File: src/rtl/stack_unit.sv
`default_nettype none
// ============================================================================
// Module      : stack_unit
// Description : Parameterised LIFO stack with push, pop, peek (tos),
//               replace-top and empty-bypass, plus sticky overflow and
//               underflow flags. Storage itself is not reset.
// Revision    : 1.0 - initial release
// ============================================================================
module stack_unit #(
  parameter int WIDTH = 8,
  parameter int DEPTH = 8
) (
  input  logic                     clk,
  input  logic                     rst,
  input  logic                     push,
  input  logic                     pop,
  input  logic                     tos,
  input  logic [WIDTH-1:0]         d_in,
  input  logic                     clr_err,
  output logic [WIDTH-1:0]         d_out,
  output logic [$clog2(DEPTH):0]   count,
  output logic                     full,
  output logic                     empty,
  output logic                     ovf,
  output logic                     unf
);

  localparam int              AW       = $clog2(DEPTH);
  localparam logic [AW:0]     SP_ONE   = (AW+1)'(1);
  localparam logic [AW:0]     SP_DEPTH = (AW+1)'(DEPTH);
  localparam logic [AW-1:0]   IDX_ONE  = AW'(1);

  logic [WIDTH-1:0] mem_q [DEPTH];

  logic [AW:0]      sp_q, sp_d;
  logic [WIDTH-1:0] dout_q, dout_d;
  logic             ovf_q, ovf_d;
  logic             unf_q, unf_d;

  logic             w_we;
  logic [AW-1:0]    w_waddr;
  logic [AW-1:0]    w_top_idx;
  logic [WIDTH-1:0] w_top;
  logic             w_replace;

  // Occupancy flags come straight from the stack pointer.
  assign full      = (sp_q == SP_DEPTH);
  assign empty     = (sp_q == '0);
  assign count     = sp_q;
  assign d_out     = dout_q;
  assign ovf       = ovf_q;
  assign unf       = unf_q;

  // Top entry sits one below the next-free slot; the index is only used when not empty.
  assign w_top_idx = sp_q[AW-1:0] - IDX_ONE;
  assign w_top     = mem_q[w_top_idx];

  // Push together with pop (or with tos when pop is absent) swaps the top entry.
  assign w_replace = push & (pop | tos);

  // Next-state decode: one operation per cycle, priority replace > pop > push > tos.
  always_comb begin
    sp_d    = sp_q;
    dout_d  = dout_q;
    ovf_d   = clr_err ? 1'b0 : ovf_q;
    unf_d   = clr_err ? 1'b0 : unf_q;
    w_we    = 1'b0;
    w_waddr = sp_q[AW-1:0];
    if (w_replace) begin
      if (empty) begin
        dout_d = d_in;
      end else begin
        dout_d  = w_top;
        w_we    = 1'b1;
        w_waddr = w_top_idx;
      end
    end else if (pop) begin
      if (empty) begin
        unf_d = 1'b1;
      end else begin
        dout_d = w_top;
        sp_d   = sp_q - SP_ONE;
      end
    end else if (push) begin
      if (full) begin
        ovf_d = 1'b1;
      end else begin
        w_we = 1'b1;
        sp_d = sp_q + SP_ONE;
      end
    end else if (tos) begin
      if (empty) begin
        unf_d = 1'b1;
      end else begin
        dout_d = w_top;
      end
    end
  end

  // Control state: pointer, read register and sticky flags, async reset.
  always_ff @(posedge clk or posedge rst) begin
    if (rst) begin
      sp_q   <= '0;
      dout_q <= '0;
      ovf_q  <= 1'b0;
      unf_q  <= 1'b0;
    end else begin
      sp_q   <= sp_d;
      dout_q <= dout_d;
      ovf_q  <= ovf_d;
      unf_q  <= unf_d;
    end
  end

  // Storage array: no reset, writes suppressed while rst is held.
  always_ff @(posedge clk) begin
    if (w_we && !rst) begin
      mem_q[w_waddr] <= d_in;
    end
  end

endmodule
`default_nettype wire

File: config.mk
export PLATFORM = asap7
export DESIGN_NAME = stack_unit
export DESIGN_NICKNAME = d
export VERILOG_FILES = /design/src/rtl/stack_unit.sv
export SDC_FILE = /design/constraint.sdc
export NUM_CORES = 1
export LEC_CHECK = 0
export BUFFER_PORTS_ARGS = -buffer_cell BUFx2_ASAP7_75t_R
export CAP_MARGIN = 10
export CELL_PAD_IN_SITES_DETAIL_PLACEMENT = 2
export CELL_PAD_IN_SITES_GLOBAL_PLACEMENT = 2
export CORE_MARGIN = 1.2
export CORE_UTILIZATION = 40
export CORNER = WC
export DETAILED_ROUTE_END_ITERATION = 10
export GPL_ROUTABILITY_DRIVEN = 1
export GPL_TIMING_DRIVEN = 0
export PLACE_DENSITY = 0.77
export SLEW_MARGIN = 20
export SYNTH_ARGS = -nofsm -noshare
export SYNTH_HDL_FRONTEND = slang
export SYNTH_SLANG_ARGS = --single-unit
File: constraint.sdc
# times in ps, capacitances in fF
create_clock -name clk -period 520 [get_ports clk]
set_input_delay 52 -clock clk [delete_from_list [all_inputs] [get_ports clk]]
set_output_delay 52 -clock clk [all_outputs]
set_load 5 [all_outputs]
## Word-level counts from Yosys, hierarchy flattened

Memories as Yosys holds them, arrays and structs flattened.
Cells that the tools add are included.

- Register bits after elaboration: 14
- RAM bits: 64
- Bits of input ports: 14
- Output and inout bits: 16
- Logic and storage cells: 52
- Memories kept: 1

Memory list:

| name | words | width | rd ports | clocked after Yosys merged registers in | wr ports | line | RTL |
|---|---|---|---|---|---|---|---|
| mem_q | 8 | 8 | 1 | 0 | 1 | 33 | `logic [WIDTH-1:0] mem_q [DEPTH];` |

- Add/subtract/negate cells: 3
- Eq/ne operators: 4
- Multiplexer cells: 30
- Bitwise operators: 3
- Reductions and logical operators: 7

Operators by type and width:

| cell | number |
|---|---|
| 8-bit two-way mux | 6 |
| 1-bit two-way mux | 18 |
| 4-bit two-way mux | 4 |
| 3-bit two-way mux | 2 |
| 4-bit by 1-bit adder with 4-bit output, second input constant | 1 |
| 4-bit == test, second input constant | 1 |
| 4-bit zero test | 1 |
| 2-bit inequality test, second input constant | 2 |
| 4-bit AND reduction | 1 |
| 4-bit by 1-bit subtractor with 4-bit output, second input constant | 1 |
| 3-bit by 1-bit inequality test with 1-bit output, second input constant | 1 |
| 3-bit nonzero test | 1 |
| 3-bit by 1-bit subtractor with 3-bit output, second input constant | 1 |
| 2-bit AND reduction | 1 |
| 2-bit nonzero test | 1 |
| 1-bit bitwise AND | 1 |
| 1-bit logical AND | 1 |
| 1-bit zero test | 1 |
| 1-bit NOT | 1 |
| 1-bit bitwise OR | 1 |

## Longest topological paths before layout

- Depth in word-level cells: 8
- Gate-level depth with buffers: 8
- Mapped depth without buffers: 5

## Least setup slack after synthesis

Ideal clock, no wire load.

- Kind: flip-flop to flip-flop
- Start point: reg sp_q[0], in the netlist count[0]
- End point: mem mem_q[6][6]
- Setup time: 28.2 ps
- Arrival time: 427.0 ps
- Required time: 491.8 ps
- Path slack: 64.8 ps
- Stages on the path, launching flop included: 9
- Path buffers: 3
- Clock period less this slack: 455.2 ps
- Path through: DFFASRHQNx1 BUFx6f OAI21x1 NAND2x1 OR4x1 BUFx2 BUFx3 NAND2x1 OA21x2

- Cells in the longest elaborated chain, start to end: 8
- Elaborated cells between the ends (all ways): 13
- Those cells by class: add/sub: 1; eq/ne: 1; mux: 9; reduce/logical: 2

Ends and longest elaborated chain:

| item | line | RTL |
|---|---|---|
| from (decl) | 35 | `logic [AW:0] sp_q, sp_d;` |
| from (signal assigned) | 108 | `sp_q <= sp_d;` |
| 4-bit == test | 47 | `assign full = (sp_q == SP_DEPTH);` |
| 1-bit two-way mux | 85 | `if (full) begin` |
| 1-bit two-way mux | 84 | `end else if (push) begin` |
| 1-bit two-way mux | 77 | `end else if (pop) begin` |
| 1-bit two-way mux | 69 | `if (w_replace) begin` |
| 1-bit logical AND | 117 | `if (w_we && !rst) begin` |
| 1-bit two-way mux | 117 |  |
| 1-bit two-way mux (not written as such) | 118 | `mem_q[w_waddr] <= d_in;` |
| to (decl) | 33 |  |

Several ways; a longest one is shown, not always the timed one.

## Final worst setup path

- Start point: reg sp_q[1], in the netlist count[1]
- End point: out count[1]

RTL lines:

| item | line | RTL |
|---|---|---|
| to (decl) | 21 | `output logic [$clog2(DEPTH):0] count,` |

No word-level cell between the ends.

==> run metrics <==
Worst-Skew Late Latency=95 ps; clk sinks=78; Ys Warns=1; vias in the first global route=4,042; Crit path max-delay family=buffers and inverters; element type at the critical path end=output port; Setup WS post-layout=32.0 ps; delay of the slowest cell on the worst path=129 ps; worst-path fanout max=10; Initial Util=41.2%; share of cells above drive strength 1=40.3%; Top cell by count, worst path=BUFx2; Mapped Area=58.9 um2; Filler cells=942; CTS tree=done; Power Density=13,200 nW/um2; nets=506; final wirelength=1370 um; setup TNS=0 ps; CP Launch Type=flip-flop; Mapped Cells=439; Crit-path slowest cell=DFFASRHQNx1; post-route ant nets=0; First DRT Iteration DRCs=64; worst slew pin tran=214 ps; RSZ-0062 raised after global routing=no; critical-path cell list=BUFx6f -> INVx2 -> BUFx2 -> BUFx2; Slew Viols, Final=0; Synth Area per Inst=0.134 um2; drt pass-1 iters=4; Clk pin slew, worst setup/hold paths=37 ps; ys async rst share=17.9%; grt total ovfl=0; drt wl/cell=2.35 um; DIE WIDTH=14.5 um; port bufs=25; number of I/O pins=30; Yosys cell types=43; Die H=14.5 um; worst hold path class=in -> reg; WP data required=468 ps; clk_skew=5.63 ps; Synth top area share=31.7%; ys flop type=DFFHQNx1; post-route insts no fill=584; cell leakage power=745 nW; row count=44; Post-synth top cells=NAND2x1, DFFHQNx1, OA21x2, AO21x1, INVx1; DP Wirelength=1030 um; Hold Vio Cnt, Final=0; Post-Place Setup Slack=17.9 ps; Achievable Freq=2050 MHz; #FFs+latches synth=78; critical path data arrival time=436 ps; M3 WL post-DR=666 um; status=complete, no violations; buffer and inverter count on the worst path=4; largest net degree at the start of global routing=16; # diodes=0; Tmin final=488 ps; Clock Path Buffers=2; M4 wire length=61 um; routed vias=4,093; first-pass GRT wire length=2160 um; post-CTS sizing=0; wl on M2=613 um; H-tree levels=3; Vias/cell=7.01; total track usage=8.23%; # Max-Cap Violations=0; core area=143 um2; DRC viols=0; P&R area growth vs syn=13.0%; Relative slew margins=33.2%; die area=211 um2; CP Class=reg -> out; setup-violating endpoint count in the final report=0; Area contributors post-synth=DFFHQNx1, NAND2x1, OA21x2; TritonCTS Buffers=9; Peak VDD IR=0.00242 V; Seq/Total Area, Yosys=40.7%; clock root buffer=BUFx4; crit share post-route=93.8%; dpl cells=565; Yosys top cell by area=DFFHQNx1; most common cell in the synthesized netlist=NAND2x1; Routability Congestion=0.555
-- per-layer routing --
layer	track usage, %	share of wire (%)
M7	0	0
M6	0	0
M5	2.56	2.2
M4	1.44	4.4
M3	16.9	49
M2	18.9	45
-- through the flow --
stage	utilization (%)	cell area [um2]	power (mW)	hold slack (ps)
floorplan	-	59.5	0.693	64.7
global placement	44.6	63.8	0.754	88.6
detailed placement	44.6	63.8	0.760	90.2
CTS	46.4	66.4	0.878	6.73
global route	46.5	66.6	0.910	3.18
finish	46.5	66.6	0.876	8.95
-- cells in the final DEF, fill, tap and decap left out, drive strengths merged, types with 18 or more instances in the layout --
master,netlist,final
DFFHQN,64,64
AO21,35,35
INV,34,35
NAND2,73,73
NOR2,18,18
BUF,39,82
OA21,62,62
OA211,20,20
-- cell families after synthesis --
logic type | count (synthesis) | synth area share (%)
AND/OR/NAND/NOR | 135 | 20.6
AO/OA/AOI/OAI | 144 | 26.4
other | 1 | 0.0743
flip-flops | 78 | 40.7
XOR/XNOR | 7 | 1.93
adder cells (fa/ha/maj) | 1 | 0.347
buffers and inverters | 73 | 9.95
-- flip-flops by register name (all words and copies together), names as in the netlist --
name / flops
mem_q: 64
d_out: 8
count: 4
ovf: 1
unf: 1
-- worst reg2reg max path, stage by stage, from the launching register on --
cell,delay [ps]
DFFASRHQNx1,91
BUFx3,43
BUFx3,36
AND3x2,41
AND2x4,41
OR5x1,70
BUFx3,44
BUFx6f,45
NAND2x1,22
OA21x2,34
-- layout make-up --
| class | instances | area, um2 | area share, % |
|---|---|---|---|
| clock inverter | 1 | 0.117 | 0.175 |
| sequential | 78 | 24.0 | 36.0 |
| buffer | 39 | 4.33 | 6.51 |
| tie | 14 | 0.612 | 0.920 |
| multi-input combinational | 287 | 29.0 | 43.6 |
| tap | 88 | 2.57 | 3.86 |
| timing repair buffer | 28 | 2.07 | 3.11 |
| clock buffer | 15 | 2.35 | 3.53 |
| inverter | 34 | 1.53 | 2.30 |
-- power breakdown --
| part | total (mW) | switching (mW) | internal, mW |
|---|---|---|---|
| Clock | 0.122 | 0.0516 | 0.0701 |
| Combinational | 0.442 | 0.199 | 0.242 |
| Sequential | 0.313 | 0.0477 | 0.265 |
| Total | 0.876 | 0.299 | 0.577 |
-- final timing paths --
kind,to,slack [ps],from,cells past startpoint
worst max-delay path,count[1],32,count[1]$_DFFE_PP0P_,4
worst min-delay path,mem_q[1][6]$_DFFE_PP_,9,d_in[6],2
worst max register to register,mem_q[2][6]$_DFFE_PP_,34,count[0]$_DFFE_PP0P_,9
worst min register to register,d_out[2]$_DFFE_PP0P_,90,d_out[2]$_DFFE_PP0P_,1
max in group asynchronous,count[2]$_DFFE_PP0P_,455,rst,2
min in group asynchronous,ovf$_DFF_PP0_,12,rst,2
-- repair_timing --
action | CTS | global route
setup endpoints to repair | 0 | 5
hold buffers | 1 | 0
hold endpoints to repair | 4 | 0
setup buffers | 0 | 2
Note: power is estimated with default switching activity, not from simulation.
